<file path="src/rtl/exec_seq_ctrl.sv">
// exec_seq_ctrl: fixed 8-step instruction sequencer with strobes, halt, error and cycle counters.
// Define EXEC_SEQ_INSTCNT_EN to build the retired-instruction counter; otherwise inst_cnt is 0.
module exec_seq_ctrl #(
    parameter int CntWidth = 128
) (
    input  logic                clk,
    input  logic                reset,
    input  logic                inst_wr_reg,
    input  logic                inst_load,
    input  logic                inst_store,
    input  logic                inst_halt,
    output logic                IM_enable,
    output logic                IM_read,
    output logic                IM_write,
    output logic                IR_load,
    output logic                alu_en,
    output logic                DM_enable,
    output logic                DM_read,
    output logic                DM_write,
    output logic                RF_write,
    output logic                PC_en,
    output logic [2:0]          step,
    output logic                halted,
    output logic                ctrl_err,
    output logic [CntWidth-1:0] cycle_cnt,
    output logic [CntWidth-1:0] inst_cnt
);
    localparam logic [2:0] FETCH      = 3'd0;
    localparam logic [2:0] FETCH_WAIT = 3'd1;
    localparam logic [2:0] IR         = 3'd2;
    localparam logic [2:0] DECODE     = 3'd3;
    localparam logic [2:0] EXEC       = 3'd4;
    localparam logic [2:0] MEM        = 3'd5;
    localparam logic [2:0] MEM2       = 3'd6;
    localparam logic [2:0] RETIRE     = 3'd7;

    logic c_wr, c_load, c_store, c_halt, c_ill;
    logic live, run, ok;

    always_ff @(posedge clk) begin
        if (reset) begin
            step      <= FETCH;
            halted    <= 1'b0;
            ctrl_err  <= 1'b0;
            cycle_cnt <= '0;
            c_wr      <= 1'b0;
            c_load    <= 1'b0;
            c_store   <= 1'b0;
            c_halt    <= 1'b0;
            c_ill     <= 1'b0;
        end else if (!halted) begin
            cycle_cnt <= cycle_cnt + CntWidth'(1);
            if (step == RETIRE && c_halt)
                halted <= 1'b1;
            else
                step <= step + 3'd1;
            if (step == DECODE) begin
                c_wr     <= inst_wr_reg;
                c_load   <= inst_load;
                c_store  <= inst_store;
                c_halt   <= inst_halt;
                c_ill    <= inst_load & inst_store;
                ctrl_err <= ctrl_err | (inst_load & inst_store);
            end
        end
    end

`ifdef EXEC_SEQ_INSTCNT_EN
    always_ff @(posedge clk) begin
        if (reset)
            inst_cnt <= '0;
        else if (!halted && !c_halt && step == RETIRE)
            inst_cnt <= inst_cnt + CntWidth'(1);
    end
`else
    assign inst_cnt = '0;
`endif

    // Strobes are masked while reset is held so a write in flight never lands.
    always_comb begin
        live      = !reset && !halted;
        run       = live && !c_halt;
        ok        = run && !c_ill;
        IM_enable = live && (step == FETCH || step == FETCH_WAIT);
        IM_read   = IM_enable;
        IM_write  = 1'b0;
        IR_load   = live && step == IR;
        alu_en    = run && step == EXEC;
        DM_enable = ok && ((step == MEM && (c_load || c_store)) || (step == MEM2 && c_load));
        DM_read   = ok && c_load && (step == MEM || step == MEM2);
        DM_write  = ok && c_store && step == MEM;
        RF_write  = ok && c_wr && (c_load ? step == RETIRE : step == MEM2);
        PC_en     = run && step == RETIRE;
    end
endmodule

</file>
<file path="config.mk">
export PLATFORM = ihp-sg13g2
export DESIGN_NAME = exec_seq_ctrl
export DESIGN_NICKNAME = d
export VERILOG_FILES = /design/src/rtl/exec_seq_ctrl.sv
export SDC_FILE = /design/constraint.sdc
export NUM_CORES = 1
export LEC_CHECK = 0
export BUFFER_PORTS_ARGS = -buffer_cell sg13g2_buf_2
export CORE_MARGIN = 35
export CORE_UTILIZATION = 40
export CTS_BUF_LIST = sg13g2_buf_16
export DETAILED_ROUTE_END_ITERATION = 10
export PLACE_DENSITY_LB_ADDON = 0.15
export SLEW_MARGIN = 0
export SYNTH_ARGS = -nofsm -noshare
export SYNTH_HDL_FRONTEND = slang
export SYNTH_SLANG_ARGS = --single-unit
export TNS_END_PERCENT = 1
</file>
<file path="constraint.sdc">
create_clock -name clk -period 2.86 [get_ports clk]
set_input_delay 0.143 -clock clk [delete_from_list [all_inputs] [get_ports clk]]
set_output_delay 0.143 -clock clk [all_outputs]
set_load 0.01 [all_outputs]
</file>
### After elaboration in Yosys (flattened, before gate mapping)

Cells that the tools add are included.
Widths: inputs -> output; s select.

* $add $sub $neg: 2
* bitwise operators: 4
* mux-type cells: 3
* eq/ne operators: 7
* reductions and logical operators: 28

Operators by type and width (count)
* $add 128x1->128 const B: 1
* $logic_and 1x1->1: 17
* $eq 3x3->1 const B: 4
* $eq 3x2->1 const B: 2
* $logic_not 1->1: 4
* $logic_or 1x1->1: 4
* $reduce_and 2->1: 2
* $add 3x1->3 const B: 1
* $eq 3x1->1 const B: 1
* $logic_not 3->1: 1
* $mux 1: 3
* $not 1->1: 2
* $and 1x1->1: 1
* $or 1x1->1: 1

* output and inout bits: 271
* bits of input ports: 6
* register bits: 138
* word-level logic and storage cells: 53

### Logic depth before layout (Yosys ltp)

Gate-level depths: netlist of run 1.

* depth in word-level cells: 6
* gate-level depth with buffers: 10
* gate-level depth less buffers: 6

### Worst setup path before layout of run 1

Ideal clock, no wire load.

* path kind: reg-to-reg
* from: reg cycle_cnt[29]
* to: reg cycle_cnt[113]
* slack: 1.310 ns
* period minus slack after synthesis: 1.550 ns
* required time: 2.742 ns
* data arrival time: 1.432 ns
* setup time: 0.118 ns
* stages on the path, launching flop included: 10
* path buffers: 3
* cell sequence: dfrbpq_1 > buf_8 > nand4_1 > nor4_1 > and4_1 > buf_4 > and3_1 > buf_2 > nand4_1 > mux2_1

* word-level cells in the longest chain between the ends: 1

Ends and longest elaborated chain
* start: declaration: line 25 `output logic [CntWidth-1:0] cycle_cnt,`
* start signal: assignment: line 52 `cycle_cnt <= cycle_cnt + CntWidth'(1);`
* $add 128x1->128: line 52

Every way passes these cells.
A chain may end at the register's enable or synchronous reset.

### Worst setup path in the final report of run 1

* from: reg cycle_cnt[30]
* to: reg cycle_cnt[87]

The elaborated chain is that of the path after synthesis.

==> metrics.md, run 1 <==
| Metric | Value |
|---|---|
| Detail-routed via count per cell | 5.45 |
| Post-route insts no fill | 1300 |
| Layout area overhead | 28.6% |
| Type of the worst min-delay path | in2reg |
| Pleak | 1180 nW |
| Post-synth top flop | dfrbpq_1 |
| Clk root buf | buf_16 |
| Top post-synthesis cells by area | dfrbpq_1 (45%), buf_1 (8.7%), nor2_1 (5.2%) |
| Synthesized cell area | 15000 µm² |
| Critical path arrival | 2450 ps |
| Metal3 routed WL | 18.4 mm |
| Mapped Avg Cell Area | 15.1 µm² |
| Setup TNS | 0 ps |
| RSZ-0062 raised after global routing | false |
| Placeable Area | 36500 µm² |
| Synthesized instance count | 990 |
| Initial DRC Count | 420 |
| Crit path kind | reg2reg |
| Metal4 WL | 519 µm |
| Final min period | 2290 ps |
| Dpl cells | 1241 |
| WL Metal2 | 20.6 mm |
| Maximum clock rate | 437 MHz |
| Post-DR wirelength/cell | 30.4 µm |
| Total Power | 6.11 mW |
| CP required | 3020 ps |
| TritonCTS Buffers | 49 |
| Antenna-violating nets left | 0 |
| Crit start category | register |
| Vias in the first global route | 7248 |
| Worst-Skew Late Latency | 290 ps |
| H-tree Lvls | 5 |
| Yosys cell types | 33 |
| Worst-margin pin slew | 607 ps |
| Clock Skews | 11.7 ps |
| Crit-path max FO | 8 |
| Yosys warning count | 1 |
| GRT overflow | 0 |
| GP Congestion | 0.593 |
| Hold_buf cts | 0 |
| Die Y | 263 µm |
| Max-fanout violation count | 1 |
| Final Net Count | 1298 |
| DRT Pass-1 Iters | 4 |
| Pins Over Slew Limit | 0 |
| DRC viols | 0 |
| Synth area leader | dfrbpq_1 |
| Status | complete, but fails checks |
| Most common cell in the synthesized netlist | buf_1 |
| Via count | 7084 |
| First-pass GRT wire length | 56.4 mm |
| # rows | 50 |
| CTS tree | done |
| TritonCTS Sinks | 138 |
| Initial antenna violation count | 0 |
| Hpwl dp | 32.4 mm |
| Hold Fails Final Rpt | 0 |
| Share of the synthesized area in the top cell type | 0.452 |
| Synth top cells by count | buf_1 (180), dfrbpq_1 (138), nor2_1 (107) |
| ANT cells | 0 |
| Violated checks | fanout limit |
| Post-route worst setup slack | 573 ps |
| Power density over the cells | 318 nW/µm² |
| Starting Density | 0.410 |
| # port buffers | 147 |
| Die Width | 263 µm |
| Seq cells post-synth | 138 |
| # setup viols final | 0 |
| Maximum VDD drop | 5910 µV |
| Tcrit/Tclk final | 0.800 |
| Tapcells | 0 |
| Num ports | 277 |
| Slew HR | 0.758 |
| Worst slack, placed | 627 ps |
| GR Util All Layers | 0.0731 |
| Largest net degree at the start of global routing | 17 |
| CTS clk-pin slew, worst paths | 20 ps |
| Seq/Total Area, Yosys | 0.452 |
| Post-CTS setup buffer count | 0 |
| Overall routed net length | 39.5 mm |
| Layout cell share with drive strength beyond 1 | 0.163 |
| CTS max path bufs | 3 |
| Nature of the critical path endpoint | register |
| Die area | 69400 µm² |
| Number of max-cap violations | 0 |
| CTS resizes | 0 |
[critical path, stage by stage, from the launching register on]
cell and delay, ps:
dfrbpq_1 230, nand4_1 240, nor4_2 410, and3_1 260, nand4_1 510, buf_1 260
or3_1 170, a21oi_1 70
[sequential cells by signal, indices dropped and copies added, names as in the netlist]
| name | cells |
|---|---|
| c_wr | 1 |
| ctrl_err | 1 |
| step | 3 |
| c_ill | 1 |
| c_load | 1 |
| c_halt | 1 |
| halted | 1 |
| cycle_cnt | 128 |
| c_store | 1 |
[metal layers]
layer | GRT usage | share of wire
Metal2 | 0.174 | 0.52
Metal3 | 0.123 | 0.47
Metal4 | 0 | 0.013
Metal5 | 0 | 0
[cell usage in the layout, fill, tap and decap left out, drive strengths merged, types with 4 or more instances in the layout]
cell,instances
nand2b,5
a21oi,47
tielo,129
or2,7
tiehi,138
nor2b,8
or4,6
nand2,59
nor4,37
xnor2,47
nand4,62
mux2,4
and2,12
and4,27
nor2,109
nand3,49
inv,33
dfrbpq,138
buf,235
nor3,25
and3,12
xor2,38
nand3b,5
o21ai,38
or3,27
[area by class of cell]
type	count	area (µm²)
Sequential cell	138	6760
Clock inverter	10	54.4
Clock buffer	49	2220
Timing Repair Buffer	186	1620
Multi-Input combinational cell	627	6520
Tie cell	267	1940
Inverter	23	125
Fill cell	2084	17200
[final timing paths]
check,startpoint,endpoint,slack (ps),cells after the start
hold reg to reg,c_wr$_SDFFE_PP0P_,c_wr$_SDFFE_PP0P_,290,2
setup reg to reg,cycle_cnt[30]$_SDFFE_PP0N_,cycle_cnt[87]$_SDFFE_PP0N_,570,7
hold / removal,inst_wr_reg,c_wr$_SDFFE_PP0P_,30,3
setup / recovery,cycle_cnt[30]$_SDFFE_PP0N_,cycle_cnt[87]$_SDFFE_PP0N_,570,7
[cells by family after synthesis]
group / count (synthesis) / synth area share
and+or+nand+nor: 450 / 0.294
buffers and inverters: 223 / 0.112
DFF: 138 / 0.452
AOI/OAI and AO/OA: 88 / 0.0541
xor gates and xnor gates: 85 / 0.0825
muxes: 4 / 0.00485
other: 2 / 0.000970
[through the flow]
stage	area [µm²]	utilization	hold WS [ps]
5_1_grt	19200	0.528	23.9
3_3_place_gp	17000	0.465	281
3_5_place_dp	17000	0.465	296
6_report	19200	0.528	33.3
2_1_floorplan	16900	-	249
4_1_cts	19200	0.528	12.9
[power by group]
group	switching [mW]	internal [mW]
Combinational	0.112	0.0204
Clock	0.856	2.49
Sequential	0.00554	2.63
(Power assumes the default switching activity.)
==> run 2, diff against run 1 <==
==> constraint.sdc (replaced) <==
create_clock -name clk -period 2.2 [get_ports clk]
set_input_delay 0.11 -clock clk [delete_from_list [all_inputs] [get_ports clk]]
set_output_delay 0.11 -clock clk [all_outputs]
set_load 0.01 [all_outputs]
==> run 2 against run 1 <==
- the flow still finishes with violations (fanout limit)
- worst hold slack worse by 21 ps
- cell count up 2.5%
- die area did not move
- largest cell class unchanged
- combinational power is 34% higher
- critical path depth unchanged
- fmax up 17%
- non-clock buffer count rose by 33
- cell area rose by 1.5%
- clock power grew 30%
- count of clock-buffer cells in the layout unchanged
==> metrics.md, run 2 (synthesis results as in run 1) <==
| Metric | Value |
|---|---|
| Layout area overhead | 30.5% (was 28.6%) |
| Largest reg by FF count | cycle_cnt (unchanged) |
| Initial antenna violation count | 0 (unchanged) |
| Post-CTS setup buffer count | 0 (unchanged) |
| CTS tree | done (unchanged) |
| TritonCTS Sinks | 138 (unchanged) |
| Slowest-stage cell, CP | nor4_2 (was nand4_1) |
| TritonCTS Buffers | 49 (unchanged) |
| Most frequent cells in the layout | buf_2 (149), dfrbpq_1 (138), tiehi (138) (unchanged) |
| RSZ-0062 raised after global routing | false (unchanged) |
| Detail-routed via count per cell | 5.37 (was 5.45) |
| Crit-path max FO | 7 (was 8) |
| Filler cells | 2076 (was 2084) |
| Critical path, cell by cell | nand4_1 -> nor4_2 -> and3_1 -> nand4_1 -> buf_1 -> or3_1 -> a21oi_1 (unchanged) |
| Die Width | 263 µm (unchanged) |
| Maximum clock rate | 513 MHz (was 437 MHz) |
| Nature of the critical path endpoint | register (unchanged) |
| Hpwl dp | 32.8 mm (was 32.4 mm) |
| Hold Fails Final Rpt | 0 (unchanged) |
| Overall routed net length | 40.0 mm (was 39.5 mm) |
| H-tree Lvls | 5 (unchanged) |
| Crit start category | register (unchanged) |
| # rows | 50 (unchanged) |
| GR Util All Layers | 0.0744 (was 0.0731) |
| CTS max path bufs | 3 (unchanged) |
| Slowest stage delay, CP | 370 ps (was 510 ps) |
| Starting Density | 0.410 (unchanged) |
| Status | complete, but fails checks (unchanged) |
| Storage cell area | 6760 µm² (unchanged) |
| Placeable Area | 36500 µm² (unchanged) |
| Critical path buffer and inverter count | 1 (unchanged) |
| Max-fanout violation count | 1 (unchanged) |
| Hold Slack | 12.2 ps (was 33.3 ps) |
| Pleak | 1160 nW (was 1180 nW) |
| DRT Pass-1 Iters | 4 (unchanged) |
| Clk root buf | buf_16 (unchanged) |
| Pins Over Slew Limit | 0 (unchanged) |
| ANT cells | 0 (unchanged) |
| Power density over the cells | 408 nW/µm² (was 318 nW/µm²) |
| Largest register FFs | 128 (unchanged) |
| First-pass GRT wire length | 57.9 mm (was 56.4 mm) |
| Largest regs | cycle_cnt (128), step (3) (unchanged) |
| Tapcells | 0 (unchanged) |
| Slew HR | 0.837 (was 0.758) |
| Final min period | 1950 ps (was 2290 ps) |
| Type of the worst min-delay path | in2reg (unchanged) |
| Antenna-violating nets left | 0 (unchanged) |
| Final Net Count | 1331 (was 1298) |
| Die Y | 263 µm (unchanged) |
| Critical path arrival | 2110 ps (was 2450 ps) |
| Largest net degree at the start of global routing | 17 (unchanged) |
| CP required | 2360 ps (was 3020 ps) |
| Num ports | 277 (unchanged) |
| Post-route insts no fill | 1333 (was 1300) |
| Area of the multi-input gates | 6520 µm² (unchanged) |
| # setup viols final | 0 (unchanged) |
| GRT overflow | 0 (unchanged) |
| CP top delay family | simple AND/OR/NAND/NOR gates (unchanged) |
| GP Congestion | 0.593 (about the same) |
| Dpl cells | 1270 (was 1241) |
| Worst-margin pin slew | 408 ps (was 607 ps) |
| DRC viols | 0 (unchanged) |
| Commonest non-fill, non-tap cell in the layout | buf_2 (unchanged) |
| Number of max-cap violations | 0 (unchanged) |
| Initial DRC Count | 386 (was 420) |
| Worst-Skew Late Latency | 290 ps (about the same) |
| Setup TNS | 0 ps (unchanged) |
| Critical path's most frequent cell | nand4_1 (unchanged) |
| Clock Skews | 8.89 ps (was 11.7 ps) |
| Tcrit/Tclk final | 0.886 (was 0.800) |
| Violated checks | fanout limit (unchanged) |
| Maximum VDD drop | 8580 µV (was 5910 µV) |
| # port buffers | 147 (unchanged) |
| Layout cell share with drive strength beyond 1 | 0.160 (was 0.163) |
| Vias in the first global route | 7579 (was 7248) |
| Post-DR wirelength/cell | 30.0 µm (was 30.4 µm) |
| Crit path kind | reg2reg (unchanged) |
| CTS clk-pin slew, worst paths | 20 ps (about the same) |
| Die area | 69400 µm² (unchanged) |
| Via count | 7157 (was 7084) |
| Total Power | 7.97 mW (was 6.11 mW) |
==> run 2: cell types whose count changed in the layout (fill, tap and decap cells not counted) <==
cell and delta:
buf_1 +28, buf_4 +1, dlygate4sd3_1 +4
==> run 2: path summary, 6_finish.rpt <==
path,slack [ps],to,depth (start not counted),from
min reg2reg,290,ctrl_err$_SDFFE_PP0P_,2,ctrl_err$_SDFFE_PP0P_
max,250,cycle_cnt[97]$_SDFFE_PP0N_,7,cycle_cnt[29]$_SDFFE_PP0N_
max reg2reg,250,cycle_cnt[97]$_SDFFE_PP0N_,7,cycle_cnt[29]$_SDFFE_PP0N_
min,10,step[2]$_SDFFE_PP0P_,2,reset
==> run 2: layer usage <==
metal,wire length (µm),global-route usage,vias up
Metal5,0,0,-
Metal2,21100,0.175,3264
Metal4,384,0.000123,2
Metal1,-,-,3801
Metal3,18500,0.127,90
==> run 2: timing repair <==
| action | 4_1_cts | 5_1_grt |
|---|---|---|
| endpoints found under the hold margin | 4 | 0 |
| hold buffers | 4 | 0 |
| gates resized for setup | 0 | 0 |
==> run 2: final cells by class <==
class | count | area share
clock buffers | 49 | 0.114
clock inverters | 10 | 0.00279
inverters | 23 | 0.00641
multi-input cells | 627 | 0.334
flip-flops and latches | 138 | 0.346
tie cells | 267 | 0.0993
repair buffers | 219 | 0.0975
==> run 2: per-stage QoR <==
step	utilization	worst slack (ps)	area [µm²]
after CTS	0.535	230	19500
after detailed placement	0.471	268	17200
final	0.535	252	19500
after global placement	0.471	299	17200
after floorplan	-	650	16900
after global routing	0.535	82.9	19500
==> run 2: power by group <==
part	internal [mW]	switching, mW
logic	0.0311	0.146
clock network	3.23	1.14
registers	3.42	0.00696
==> run 3, diff against run 2 <==
--- a/config.mk
+++ b/config.mk
@@ -6,9 +6,11 @@
 export NUM_CORES = 1
 export LEC_CHECK = 0
 export BUFFER_PORTS_ARGS = -buffer_cell sg13g2_buf_2
+export CAP_MARGIN = 40
 export CORE_MARGIN = 35
 export CORE_UTILIZATION = 40
-export CTS_BUF_LIST = sg13g2_buf_16
+export CTS_BUF_LIST = sg13g2_buf_8 sg13g2_buf_16
+export CTS_CLUSTER_SIZE = 7
 export DETAILED_ROUTE_END_ITERATION = 10
 export PLACE_DENSITY_LB_ADDON = 0.15
 export SLEW_MARGIN = 0
==> run 3 against run 2 <==
- worst setup slack got worse by 20 ps
- critical path depth is the same
- core utilization is 1.9 points lower
- critical path type unchanged
- wire length decreased by 0.55%
- the run still ends with fanout limit unresolved
==> metrics.md, run 3 (synthesis results as in run 1) <==
| Metric | Value |
|---|---|
| CTS max path bufs | 3 (unchanged) |
| Final min period | 1970 ps (was 1950 ps) |
| Switching power of the nets | 1.10 mW (was 1.29 mW) |
| Nature of the critical path endpoint | register (unchanged) |
| Via count | 7172 (was 7157) |
| ANT cells | 0 (unchanged) |
| H-tree Lvls | 5 (unchanged) |
| Filler cells | 2132 (was 2076) |
| Setup TNS | 0 ps (unchanged) |
| Metal2 usage | 0.174 (was 0.175) |
| Clock power frac | 0.464 (was 0.548) |
| Tcrit/Tclk final | 0.895 (was 0.886) |
| Die Y | 263 µm (unchanged) |
| Crit path kind | reg2reg (unchanged) |
| Placed cell area | 17200 µm² (unchanged) |
| Post-route worst setup slack | 232 ps (was 252 ps) |
| TritonCTS Buffers | 49 (unchanged) |
| Initial DRC Count | 424 (was 386) |
| Type of the worst min-delay path | in2reg (unchanged) |
| Switching portion of total power | 0.164 (was 0.162) |
| Critical path arrival | 2200 ps (was 2110 ps) |
| First-pass GRT wire length | 57.6 mm (was 57.9 mm) |
| Final Net Count | 1332 (was 1331) |
| Largest register FFs | 128 (unchanged) |
| Number of max-cap violations | 0 (unchanged) |
| Clock Skews | 12.5 ps (was 8.89 ps) |
| # setup viols final | 0 (unchanged) |
| CTS clk-pin slew, worst paths | 30 ps (was 20 ps) |
| Num ports | 277 (unchanged) |
| DRT Pass-1 Iters | 5 (was 4) |
| Comb power frac | 0.027 (was 0.022) |
| CTS tree | done (unchanged) |
| Post-DR wirelength/cell | 29.8 µm (was 30.0 µm) |
| GR Util All Layers | 0.0740 (was 0.0744) |
| Hold_buf cts | 5 (was 4) |
| Worst slack, placed | 268 ps (unchanged) |
| Largest reg by FF count | cycle_cnt (unchanged) |
| Violated checks | fanout limit (unchanged) |
| Die area | 69400 µm² (unchanged) |
| Slew HR | 0.835 (was 0.837) |
| GR peak layer | Metal2 (unchanged) |
| Internal power | 5.61 mW (was 6.68 mW) |
| Worst-Skew Late Latency | 370 ps (was 290 ps) |
| Metal3 Resource Use GR | 0.126 (was 0.127) |
| Vias in the first global route | 7531 (was 7579) |
| Max-fanout violation count | 1 (unchanged) |
| Detail-routed via count per cell | 5.38 (was 5.37) |
| GP Congestion | 0.593 (unchanged) |
| Layout area overhead | 25.8% (was 30.5%) |
| Pins Over Slew Limit | 0 (unchanged) |
| Starting Density | 0.410 (unchanged) |
| Post-route insts no fill | 1334 (was 1333) |
| GRT overflow | 0 (unchanged) |
| Most frequent cells in the layout | buf_2 (149), dfrbpq_1 (138), tiehi (138) (unchanged) |
| CTS resizes | 0 (unchanged) |
| Placeable Area | 36500 µm² (unchanged) |
| RSZ-0062 raised after global routing | false (unchanged) |
| Overall routed net length | 39.8 mm (was 40.0 mm) |
| Dpl cells | 1270 (unchanged) |
| Power density over the cells | 357 nW/µm² (was 408 nW/µm²) |
| Seq pwr share | 0.509 (was 0.429) |
| Die Width | 263 µm (unchanged) |
| Antenna-violating nets left | 0 (unchanged) |
| CP required | 2440 ps (was 2360 ps) |
| Worst-margin pin slew | 413 ps (was 408 ps) |
| # rows | 50 (unchanged) |
| Maximum clock rate | 508 MHz (was 513 MHz) |
| Hold Fails Final Rpt | 0 (unchanged) |
| Layout cell share with drive strength beyond 1 | 0.160 (about the same) |
| Hold Slack | 293 ps (was 12.2 ps) |
| Largest net degree at the start of global routing | 17 (unchanged) |
| Pleak | 1180 nW (was 1160 nW) |
| Hpwl dp | 32.8 mm (unchanged) |
| DRC viols | 0 (unchanged) |
| Crit-path max FO | 7 (unchanged) |
| Initial antenna violation count | 0 (unchanged) |
| Area of the multi-input gates | 6520 µm² (unchanged) |
| Commonest non-fill, non-tap cell in the layout | buf_2 (unchanged) |
| Post-CTS setup buffer count | 0 (unchanged) |
| Status | complete, but fails checks (unchanged) |
| # port buffers | 147 (unchanged) |
| Storage cell area | 6760 µm² (unchanged) |
| Maximum VDD drop | 4140 µV (was 8580 µV) |
| Largest regs | cycle_cnt (128), step (3) (unchanged) |
| GR Util Metal4 | 0.000123 (unchanged) |
| Crit start category | register (unchanged) |
| Clk root buf | buf_8 (was buf_16) |
| Tapcells | 0 (unchanged) |
| TritonCTS Sinks | 138 (unchanged) |
| Final instance area | 18800 µm² (was 19500 µm²) |
-- run 3: cell count changes in the layout (fill, tap and decap cells not counted), sizes merged --
cell,before,now
dlygate4sd3,4,5
-- run 3: layer usage --
layer	wire [µm]	vias up
Metal5	82	-
Metal4	556	13
Metal3	18500	125
Metal2	20700	3241
Metal1	-	3793
-- run 3: path summary, 6_finish.rpt --
path | from | end | slack [ps] | depth (start not counted)
min | reset | step[0]$_SDFFE_PP0P_ | 290 | 3
min reg2reg | ctrl_err$_SDFFE_PP0P_ | ctrl_err$_SDFFE_PP0P_ | 290 | 2
max reg2reg | cycle_cnt[29]$_SDFFE_PP0N_ | cycle_cnt[97]$_SDFFE_PP0N_ | 230 | 7
max | cycle_cnt[29]$_SDFFE_PP0N_ | cycle_cnt[97]$_SDFFE_PP0N_ | 230 | 7
-- run 3: area by class of cell --
type                       count  area share
clock buffer                  49      0.0799
clock inverter                10     0.00289
inverter                      23     0.00665
multi-input combinational    627       0.346
sequential                   138       0.359
tie                          267       0.103
timing repair buffer         220       0.102
-- run 3: critical path, stage by stage (launching register included) --
cell	delay, ps
dfrbpq_1	240
nand4_1	220
nor4_2	380
and3_1	250
nand4_1	290
buf_1	210
or3_1	170
a21oi_1	70
-- run 3: power groups by stage --
| stage | sequential, mW | clock [mW] | combinational, mW |
|---|---|---|---|
| floorplan | 3.45 | 0 | 0.156 |
| global placement | 3.45 | 0 | 0.145 |
| detailed placement | 3.45 | 0 | 0.145 |
| CTS | 3.42 | 3.16 | 0.151 |
| global route | 3.42 | 3.31 | 0.204 |
| finish | 3.42 | 3.12 | 0.178 |
-- run 3: metrics by stage --
stage | utilization | total power [mW]
after global routing | 0.516 | 6.93
final | 0.516 | 6.71
after floorplan | - | 3.60
after detailed placement | 0.471 | 3.59
after CTS | 0.516 | 6.73
after global placement | 0.471 | 3.59
